File: config.mk
export PLATFORM = asap7
export DESIGN_NAME = wam_game_ctrl
export DESIGN_NICKNAME = d
export VERILOG_FILES = /design/src/rtl/wam_game_ctrl.sv
export SDC_FILE = /design/constraint.sdc
export NUM_CORES = 1
export LEC_CHECK = 0
export BUFFER_PORTS_ARGS = -buffer_cell BUFx4_ASAP7_75t_R
export CORE_ASPECT_RATIO = 1.5
export CORE_UTILIZATION = 31
export CORNER = TC
export CTS_CLUSTER_DIAMETER = 8
export DETAILED_ROUTE_END_ITERATION = 7
export PLACE_DENSITY = 0.66
export SYNTH_ARGS = -nofsm -noshare
export SYNTH_HDL_FRONTEND = slang
export SYNTH_SLANG_ARGS = --single-unit
File: constraint.sdc
# times in ps, capacitances in fF
create_clock -name clk -period 250 [get_ports clk]
set_clock_uncertainty 15 [all_clocks]
set_input_delay 37.5 -clock clk [delete_from_list [all_inputs] [get_ports clk]]
set_output_delay 37.5 -clock clk [all_outputs]
set_load 1 [all_outputs]
File: src/rtl/wam_game_ctrl.sv
// rtl/wam_game_ctrl.sv - Whac-A-Mole round controller: round FSM, score register, countdown control.
// Optional HIGH_SCORE_EN adds a high_score output that tracks the best finished round.
module wam_game_ctrl #(
    parameter int START_TIME   = 60,
    parameter int MISS_PENALTY = 1
) (
    input  logic       clk,
    input  logic       reset,
    input  logic       start,
    input  logic       pause,
    input  logic       hit,
    input  logic       miss,
    input  logic [5:0] time_left,
    output logic       timer_enable,
    output logic       timer_reset_n,
    output logic [7:0] score,
    output logic [2:0] state,
    output logic       playing,
`ifdef HIGH_SCORE_EN
    output logic [7:0] high_score,
`endif
    output logic       game_over
);

    typedef enum logic [2:0] {
        S_IDLE  = 3'd0,
        S_ARM   = 3'd1,
        S_PLAY  = 3'd2,
        S_PAUSE = 3'd3,
        S_OVER  = 3'd4
    } state_t;

    localparam logic [5:0] RELOAD  = 6'(START_TIME);
    localparam logic [8:0] PENALTY = 9'(MISS_PENALTY);

    state_t     state_q;
    state_t     state_d;
    logic [7:0] score_q;
    logic [7:0] score_d;
    logic       rstn_d;
    logic [8:0] score_up;
    logic [8:0] score_dn;

    assign score_up = {1'b0, score_q} + 9'd1;
    assign score_dn = {1'b0, score_q} - PENALTY;

    always_comb begin
        state_d = state_q;
        unique case (state_q)
            S_IDLE:  if (start) state_d = S_ARM;
            S_ARM:   if (time_left == RELOAD) state_d = S_PLAY;
            // Timer expiry wins over a simultaneous pause request.
            S_PLAY: begin
                if (time_left == 6'd0) state_d = S_OVER;
                else if (pause)        state_d = S_PAUSE;
            end
            S_PAUSE: begin
                if (pause)      state_d = S_PLAY;
                else if (start) state_d = S_ARM;
            end
            S_OVER:  if (start) state_d = S_ARM;
            default: state_d = S_IDLE;
        endcase
    end

    always_comb begin
        score_d = score_q;
        if (state_d == S_ARM && state_q != S_ARM) begin
            score_d = 8'd0;
        end else if (state_q == S_PLAY) begin
            if (hit && !miss) begin
                score_d = score_up[8] ? 8'd255 : score_up[7:0];
            end else if (miss && !hit) begin
                score_d = ({1'b0, score_q} < PENALTY) ? 8'd0 : score_dn[7:0];
            end
        end
    end

    // Countdown stays in reload while arming until it reports the full start time.
    always_comb begin
        rstn_d = 1'b1;
        unique case (state_d)
            S_IDLE:  rstn_d = 1'b0;
            S_ARM:   rstn_d = (time_left == RELOAD);
            default: rstn_d = 1'b1;
        endcase
    end

    always_ff @(posedge clk) begin
        if (reset) begin
            state_q       <= S_IDLE;
            score_q       <= 8'd0;
            timer_enable  <= 1'b0;
            timer_reset_n <= 1'b0;
            playing       <= 1'b0;
            game_over     <= 1'b0;
        end else begin
            state_q       <= state_d;
            score_q       <= score_d;
            timer_enable  <= (state_d == S_PLAY);
            timer_reset_n <= rstn_d;
            playing       <= (state_d == S_PLAY);
            game_over     <= (state_d == S_OVER);
        end
    end

`ifdef HIGH_SCORE_EN
    always_ff @(posedge clk) begin
        if (reset) begin
            high_score <= 8'd0;
        end else if (state_d == S_OVER && state_q != S_OVER && score_d > high_score) begin
            high_score <= score_d;
        end
    end
`endif

    assign state = state_q;
    assign score = score_q;

endmodule
==> results of run 1 <==
-- how the worst max path moves through the flow --
stage / end / cells past startpoint / slack, ps / from
2_1_floorplan: score[0] / 6 / 1 / score[0]
4_1_cts: score[6] / 4 / 3 / score[3]
5_1_grt: score[2] / 5 / -2 / score[0]
3_5_place_dp: score[2] / 5 / 0.2 / score[3]
6_report: score[2] / 5 / 4 / score[3]
3_3_place_gp: score[2] / 5 / 2 / score[3]
-- flip-flops by register name (all words and copies together) (netlist names) --
name           flops
score              8
state              2
game_over          1
playing            1
timer_reset_n      1
-- cell type report --
type	count	share of cell area (%)
flip-flops and latches	13	18.48
multi-input cells	86	47.69
repair buffers	41	19.26
inverters	20	4.335
clock buffers	4	1.421
well taps	62	8.813
-- Yosys cell counts --
cell | n | area, um^2
OR2x2 | 3 | 0.2624
BUFx3 | 1 | 0.08748
AND3x4 | 1 | 0.2041
AOI22x1 | 1 | 0.1458
BUFx6f | 3 | 0.4374
OA21x2 | 9 | 0.9185
AND5x1 | 2 | 0.2333
NAND2x2 | 1 | 0.1458
NOR3x1 | 2 | 0.3208
AND2x2 | 7 | 0.6124
AND4x1 | 8 | 0.8165
AOI211x1 | 1 | 0.1750
OAI21x1 | 5 | 0.5832
AND3x1 | 4 | 0.3499
XOR2x2 | 2 | 0.3208
AO221x1 | 2 | 0.2916
AO32x1 | 1 | 0.1166
AOI21x1 | 3 | 0.3499
OR4x1 | 3 | 0.3062
AND4x2 | 1 | 0.1166
OA31x2 | 1 | 0.2187
INVx2 | 1 | 0.05832
NAND2x1 | 3 | 0.2624
AO21x1 | 7 | 0.6124
INVx1 | 19 | 0.8311
DFFHQNx1 | 13 | 3.791
OR3x1 | 3 | 0.2624
BUFx2 | 5 | 0.3645
XNOR2x2 | 5 | 0.8019
AO22x1 | 3 | 0.3937
NOR2x1 | 4 | 0.3499
OA211x2 | 4 | 0.4666
-- report_power, final --
part	switching (uW)	internal [uW]	total, uW
Clock	20.9	16.3	37.1
Sequential	0.755	61.7	62.5
Combinational	8.42	10.0	18.5
-- stage by stage --
stage	instances	instance area, um^2	utilization [%]
finish	226	20.51	43.23
global placement	221	20.14	42.43
floorplan	128	15.34	-
CTS	226	20.51	43.23
detailed placement	221	20.14	42.43
global route	226	20.51	43.23
-- critical path: stages (launching register included) --
cell and delay [ps]:
DFFHQNx1 69, OR4x2 66, NOR3x2 21, OA21x2 24, AO221x1 19, AND2x2 20
-- kinds of logic (layout without fill, tap and decap cells) --
family	count (synthesis)	after routing	synth area share, %
xor+xnor	7	7	7.383
flops	13	13	24.93
buf+inv	29	65	11.70
simple gates	42	42	27.90
compound gates	37	37	28.09
-- per-layer routing --
layer	GRT usage, %	vias up	share of wire [%]
M1	-	518	-
M2	9.550	662	34
M3	12.42	59	56
M4	2.256	10	7.8
M5	1.517	0	2.1
M6	0	0	0
M7	0	-	0
-- timing repair --
action	4_1_cts	5_1_grt
hold endpoints to repair	2	0
pin swaps	0	5
endpoints found under the setup margin	1	3
resized for setup	1	0
hold buffers	1	0
==> impl_metrics.py, run 1 <==
metrics = {
    "routing": {
        "routed_via_density": 5.527,
        "postRouteAntennaNets": 0,
        "wl_um": 334,
        "drt-pass1-iter-count": 3,
        "m4_length_um": 26,
        "route.m3.wl_um": 187,
        "drcViolationCount": 0,
        "dr_total_vias": 1249,
        "wl_per_cell_um": 1.478,
        "drt_first_iter_violations": 56,
        "drt-m2-wl_um": 112,
    },
    "cells_and_area": {
        "fillers": 266,
        "drive_gt1_share_pct": 50.00,
        "diodes": 0,
        "area_growth_pct": 34.90,
        "regArea_um2": 3.791,
        "final_common_cell": "BUFx4",
        "layout.nets": 177,
        "multiInputGateArea_um2": 9.783,
        "layout_common_cells": "BUFx4, INVx1, BUFx3",
    },
    "min_path": {
        "hold_path_end": "playing",
        "hold_depth": 3,
        "hp-class": "input pin to register",
        "min_from": "reset",
    },
    "power_and_ir_drop": {
        "p_per_area_nw_per_um2": 5756,
        "irDropWorstVdd_uv": 3742,
        "power.total_uw": 118.1,
        "leakage_uw": 0.02265,
    },
    "global_route": {
        "gr-total-overflow": 0,
        "grt_util_all_layers_pct": 5.384,
        "grt_pass1_wl_um": 571,
        "grt_max_degree": 9,
        "grt_pass1_vias": 1309,
    },
    "clock_network": {
        "clk_pin_slew_worst_paths_ps": 26,
        "clkLatencyLatePin_ps": 42,
        "cts.htree.levels": 1,
        "cts_tree": "built",
        "cts-buffers-inserted": 3,
        "clock_tree.root_cell": "BUFx2",
        "cts.sinks": 13,
        "postCtsSetupBuffers": 0,
        "cts_max_path_buffers": 2,
    },
    "timing": {
        "setup_tns_ps": 0,
        "min_period_ps": 246.0,
        "whs_ps": 13.80,
        "drv_slew": 0,
        "setup_viol": 0,
        "min_period_over_period_pct": 98.41,
        "worstMarginPinSlew_ps": 57.67,
        "rsz0062_at_grt": "yes",
        "fmax_mhz": 4065,
        "hold_viol": 0,
        "timing.final.ws_setup_ps": 3.968,
        "slew_headroom_pct": 81.98,
    },
    "place": {
        "portBuffers": 26,
        "hpwl_um": 284.3,
        "post-place-ws_ps": 0.1733,
        "place.gp.congestion": 0.5094,
    },
    "floorplan": {
        "start_util_pct": 32.04,
        "core_um2": 47.46,
        "die_h_um": 10.58,
        "io_pins": 27,
        "num_rows": 31,
        "die_area_um2": 81.63,
        "die_w_um": 7.718,
    },
    "critical_path": {
        "regToRegSetupSlack_ps": 4,
        "crit_arrival_ps": 262,
        "critPathRequiredTime_ps": 266,
        "setup.worst_path.start_class": "register",
        "timing.rr.start": "score[3]",
        "rr_worst_depth": 5,
        "critPathKind": "register to register",
        "worst_r2r_endpoint": "score[2]",
        "end_kind": "register",
        "critPathMaxFanout": 6,
    },
    "yosys": {
        "netlist-cell-type-count": 32,
        "synth_area_um2": 15.21,
        "yosysWarningCount": 1,
        "syn_inst": 128,
        "postSynthNetCount": 140,
        "avgSynthCellArea_um2": 0.1188,
        "ys_seq_area_share_pct": 24.93,
        "ys_ff_latch": 13,
    },
    "outcome": {
        "outcome": "finished clean",
    },
    "flow_run": {
        "drv_cap": 0,
    },
}
Note: power is estimated with default switching activity, not from simulation.
==> inputs of run 2 (changes only) <==
- PLACE_DENSITY: 0.66 -> 0.64
- clock period: 250 -> 230 ps (I/O delays scaled with it)
==> impl_metrics.py, run 2 (synthesis results as in run 1) <==
metrics = {
    "clock_network": {
        "cts-buffers-inserted": 3,
        "cts.sinks": 13,
        "clkLatencyLatePin_ps": 43,
        "clock_tree.root_cell": "BUFx2",
        "cts_max_path_buffers": 2,
        "cts_tree": "built",
        "cts.htree.levels": 1,
        "clk_pin_slew_worst_paths_ps": 28,
    },
    "critical_path": {
        "end_kind": "register",
        "timing.rr.start": "score[2]",
        "worst_r2r_endpoint": "score[2]",
        "rr_worst_depth": 6,
        "regToRegSetupSlack_ps": -11,
        "critPathKind": "register to register",
        "critPathRequiredTime_ps": 259,
        "setup.worst_path.start_class": "register",
        "critPathMaxFanout": 5,
        "crit_arrival_ps": 270,
    },
    "timing": {
        "rsz0062_at_grt": "yes",
        "fmax_mhz": 4143,
        "hold_viol": 0,
        "min_period_ps": 241.4,
        "worstMarginPinSlew_ps": 60.23,
        "timing.final.ws_setup_ps": -11.35,
        "whs_ps": 12.57,
        "min_period_over_period_pct": 104.9,
        "setup_tns_ps": -64.34,
        "drv_slew": 0,
        "setup_viol": 8,
        "slew_headroom_pct": 81.18,
    },
    "flow_run": {
        "drv_cap": 0,
    },
    "global_route": {
        "grt_pass1_wl_um": 556,
        "grt_pass1_vias": 1341,
        "gr-total-overflow": 0,
        "grt_max_degree": 9,
        "grt_util_all_layers_pct": 5.366,
    },
    "routing": {
        "routed_via_density": 5.317,
        "postRouteAntennaNets": 0,
        "drcViolationCount": 0,
        "drt-pass1-iter-count": 2,
        "dr_total_vias": 1308,
        "wl_per_cell_um": 1.394,
        "wl_um": 343,
        "drt_first_iter_violations": 16,
    },
    "min_path": {
        "min_from": "reset",
        "hold_path_end": "state[1]",
        "hold_depth": 3,
        "hp-class": "input pin to register",
    },
    "floorplan": {
        "die_area_um2": 81.63,
        "die_h_um": 10.58,
        "io_pins": 27,
        "core_um2": 47.46,
        "num_rows": 31,
        "start_util_pct": 32.04,
        "die_w_um": 7.718,
    },
    "outcome": {
        "failed_checks": "negative setup slack",
        "outcome": "complete, but fails checks",
    },
    "cells_and_area": {
        "layout.nets": 197,
        "layout_common_cells": "BUFx3, BUFx4, INVx1",
        "fin_area_um2": 22.86,
        "final_common_cell": "BUFx3",
        "largest_register_ffs": 8,
        "diodes": 0,
        "drive_gt1_share_pct": 60.87,
        "area_growth_pct": 50.33,
    },
    "place": {
        "placed_cell_area_um2": 21.02,
        "hpwl_um": 280.8,
        "post-place-ws_ps": -15.20,
        "portBuffers": 26,
        "place.gp.congestion": 0.5148,
    },
    "power_and_ir_drop": {
        "power.total_uw": 131.7,
        "leakage_uw": 0.02787,
        "irDropWorstVdd_uv": 4622,
        "p_per_area_nw_per_um2": 5762,
    },
}
[run 2: area by class of cell]
class | count | area (um^2)
Timing Repair Buffer | 61 | 5.978
Fill cell | 247 | 24.60
Clock buffer | 4 | 0.2916
Multi-Input combinational cell | 86 | 9.973
Inverter | 20 | 0.9914
Sequential cell | 13 | 3.820
Tap cell | 62 | 1.808
[run 2: metrics by stage]
stage | utilization, % | cells
6_report | 48.17 | 246
5_1_grt | 48.17 | 246
4_1_cts | 46.79 | 241
3_5_place_dp | 44.30 | 229
3_3_place_gp | 44.30 | 229
2_1_floorplan | - | 128
[run 2: per-layer routing]
| metal | vias up | wire, um | global-route usage (%) |
|---|---|---|---|
| M5 | 0 | 12 | 2.327 |
| M4 | 13 | 23 | 1.846 |
| M1 | 558 | - | - |
| M2 | 694 | 110 | 9.095 |
| M6 | 0 | 0 | 0 |
| M7 | - | 0 | 0 |
| M3 | 43 | 196 | 12.42 |
[run 2: report_power, final]
group	total [uW]	switching, uW	internal [uW]
sequential	68.2	0.996	67.2
clock	40.5	22.8	17.7
combinational	23.0	9.80	13.2
total	132	33.6	98.1
[run 2: how the worst max path moves through the flow]
stage                     cells past startpoint       end     start  slack (ps)
after detailed placement                      6  score[2]  score[0]         -15
after CTS                                     5  score[2]  state[1]         -10
after global placement                        5  score[2]  state[1]         -12
after global routing                          5  score[2]  state[1]         -16
final                                         6  score[2]  score[2]         -11
after floorplan                               6  score[0]  score[0]         -19
[run 2: worst max-delay path, stage by stage, from the launching register on]
cell,delay (ps)
DFFHQNx1,66
BUFx3,31
OR3x1,35
AND2x2,24
OA21x2,23
AO221x1,30
AND2x2,19
[run 2: repair_timing]
item | in CTS | in global routing
endpoints found under the hold margin | 2 | 0
pin swaps | 11 | 8
hold buffers | 1 | 0
gates resized for setup | 8 | 8
setup endpoints to repair | 13 | 16
setup buffers | 7 | 5
==> inputs of run 3 (changes only) <==
- ABC_AREA: not set -> 1
==> impl_metrics.py, run 3 <==
metrics = {
    "min_path": {
        "hold_depth": 4,
        "hp-class": "input pin to register",
    },
    "yosys": {
        "synth.most_common_cell": "INVx1",
        "synth_flop_cell": "DFFHQNx1",
        "ys_async_sr_fraction_pct": 0,
        "ys_ff_latch": 13,
        "synth_area_um2": 16.88,
        "synth_area_leader_cell": "DFFHQNx1",
        "ys_seq_area_share_pct": 22.45,
        "netlist-cell-type-count": 29,
        "synth_top_area_share_pct": 22.45,
        "avgSynthCellArea_um2": 0.1173,
        "synth_common_cells": "INVx1, NOR2x1, AOI21x1",
        "yosysWarningCount": 1,
        "postSynthNetCount": 156,
        "yosys-top-cells-area": "DFFHQNx1, AOI21x1, NOR2x1, NAND2x1, INVx1",
        "syn_inst": 144,
    },
    "critical_path": {
        "end_kind": "register",
        "crit_arrival_ps": 282,
        "worstPathCellList": "INVx3 > OR3x1 > NOR2x1 > AOI211x1 > AOI21x1 > INVx3 > AOI21x1",
        "cpPeakStageDelay_ps": 75,
        "rr_worst_depth": 7,
        "crit_slowest_cell": "DFFHQNx1",
        "setup.worst_path.start_class": "register",
        "critPathRequiredTime_ps": 245,
        "critPathKind": "register to register",
        "critPathMaxFanout": 5,
    },
    "power_and_ir_drop": {
        "power.total_uw": 138.2,
        "p_comb_share_pct": 21.0,
        "irDropWorstVdd_uv": 1226,
        "seqPwrFrac_pct": 49.1,
        "p_sw_uw": 38.72,
        "swShare_pct": 28.02,
        "intPower_uw": 99.43,
        "leakage_uw": 0.02712,
        "clock_power_share_pct": 29.9,
        "p_per_area_nw_per_um2": 5678,
    },
    "cells_and_area": {
        "drive_gt1_share_pct": 50.26,
        "area_growth_pct": 44.12,
        "layout_common_cells": "BUFx4, BUFx3, AOI21x1",
        "diodes": 0,
        "stdcell_count": 261,
        "largest_register_ffs": 8,
        "layout.nets": 208,
    },
    "floorplan": {
        "die_area_um2": 88.58,
        "io_pins": 27,
        "die_w_um": 8.025,
        "start_util_pct": 31.61,
        "num_rows": 33,
        "core_um2": 53.41,
        "die_h_um": 11.04,
    },
    "routing": {
        "drt_first_iter_violations": 10,
        "wl_per_cell_um": 1.199,
        "dr_total_vias": 1270,
        "wl_um": 313,
        "drcViolationCount": 0,
        "postRouteAntennaNets": 0,
        "drt-pass1-iter-count": 2,
        "routed_via_density": 4.866,
    },
    "place": {
        "post-place-ws_ps": -41.14,
        "placed_cells": 251,
        "hpwl_um": 273.9,
        "place.gp.congestion": 0.4854,
        "portBuffers": 26,
    },
    "timing": {
        "rsz0062_at_grt": "yes",
        "min_period_over_period_pct": 116.2,
        "timing.final.ws_setup_ps": -37.17,
        "whs_ps": 15.14,
        "setup_viol": 12,
        "slew_headroom_pct": 78.45,
        "min_period_ps": 267.2,
        "worstMarginPinSlew_ps": 68.98,
        "hold_viol": 0,
        "drv_slew": 0,
        "setup_tns_ps": -298.1,
        "fmax_mhz": 3743,
    },
    "global_route": {
        "grt_most_used_layer": "M3",
        "m2_usage_pct": 8.512,
        "gr-total-overflow": 0,
        "grt_util_all_layers_pct": 4.902,
        "grt_pass1_wl_um": 551,
        "use_m3_pct": 11.27,
        "grt_max_degree": 9,
        "m4_usage_pct": 1.740,
        "grt_pass1_vias": 1334,
    },
    "clock_network": {
        "cts.htree.levels": 1,
        "clk_pin_slew_worst_paths_ps": 27,
        "clock_tree.root_cell": "BUFx2",
        "clkLatencyLatePin_ps": 43,
        "cts-buffers-inserted": 3,
        "cts.sinks": 13,
        "cts_tree": "built",
        "cts_max_path_buffers": 2,
    },
    "outcome": {
        "outcome": "complete, but fails checks",
        "failed_checks": "negative setup slack",
    },
    "flow_run": {
        "drv_cap": 0,
    },
}
-- run 3: final timing paths --
| path | start | to | slack [ps] |
|---|---|---|---|
| worst max register to register | game_over | score[2] | -37 |
| worst min register to register | score[7] | score[6] | 73 |
| worst max-delay path | game_over | score[2] | -37 |
| worst min-delay path | reset | timer_reset_n | 15 |
-- run 3: stage by stage --
step	cell area, um^2	util, %
after floorplan	17.01	-
after global placement	23.02	43.11
after detailed placement	23.02	43.11
after CTS	23.81	44.58
after global routing	24.33	45.56
final	24.33	45.56
-- run 3: per-layer routing --
metal | vias to the layer above | routed length, um | share of wire (%)
M1 | 554 | - | -
M2 | 662 | 105 | 34
M3 | 36 | 176 | 56
M4 | 18 | 16 | 5.1
M5 | 0 | 13 | 4.2
M6 | 0 | 0 | 0
M7 | - | 0 | 0
-- run 3: power groups by stage --
| stage | clock network [uW] | logic (uW) | registers (uW) |
|---|---|---|---|
| detailed placement | 0 | 26.3 | 70.7 |
| global placement | 0 | 26.1 | 70.7 |
| floorplan | 0 | 14.7 | 70.6 |
| finish | 41.3 | 29.1 | 67.8 |
| global route | 45.0 | 30.4 | 67.8 |
| CTS | 42.9 | 27.3 | 67.8 |
-- run 3: critical path: cells and delay by family (launching register included) --
kind / cells / cell delay, ps
buf+inv: 2 / 35
flops: 1 / 75
simple gates: 2 / 52
compound gates: 3 / 74
-- run 3: cell families (layout without fill, tap and decap cells) --
family / after synthesis / count (layout) / synth area share (%)
flops: 13 / 13 / 22.45
buf+inv: 31 / 82 / 9.931
compound gates: 36 / 36 / 24.27
simple gates: 59 / 59 / 38.60
xor+xnor: 5 / 5 / 4.750
-- run 3: area by class of cell --
type / count / area, um^2
clock buffers: 4 / 0.2916
fillers: 292 / 29.07
inverters: 27 / 1.473
multi-input cells: 100 / 11.69
flip-flops and latches: 13 / 3.805
well taps: 66 / 1.925
repair buffers: 51 / 5.147
-- run 3: repair_timing --
item,in CTS,in global routing
setup buffers,4,3
endpoints found under the setup margin,14,19
pin swaps,3,1
hold buffers,0,0
gates resized for setup,4,13
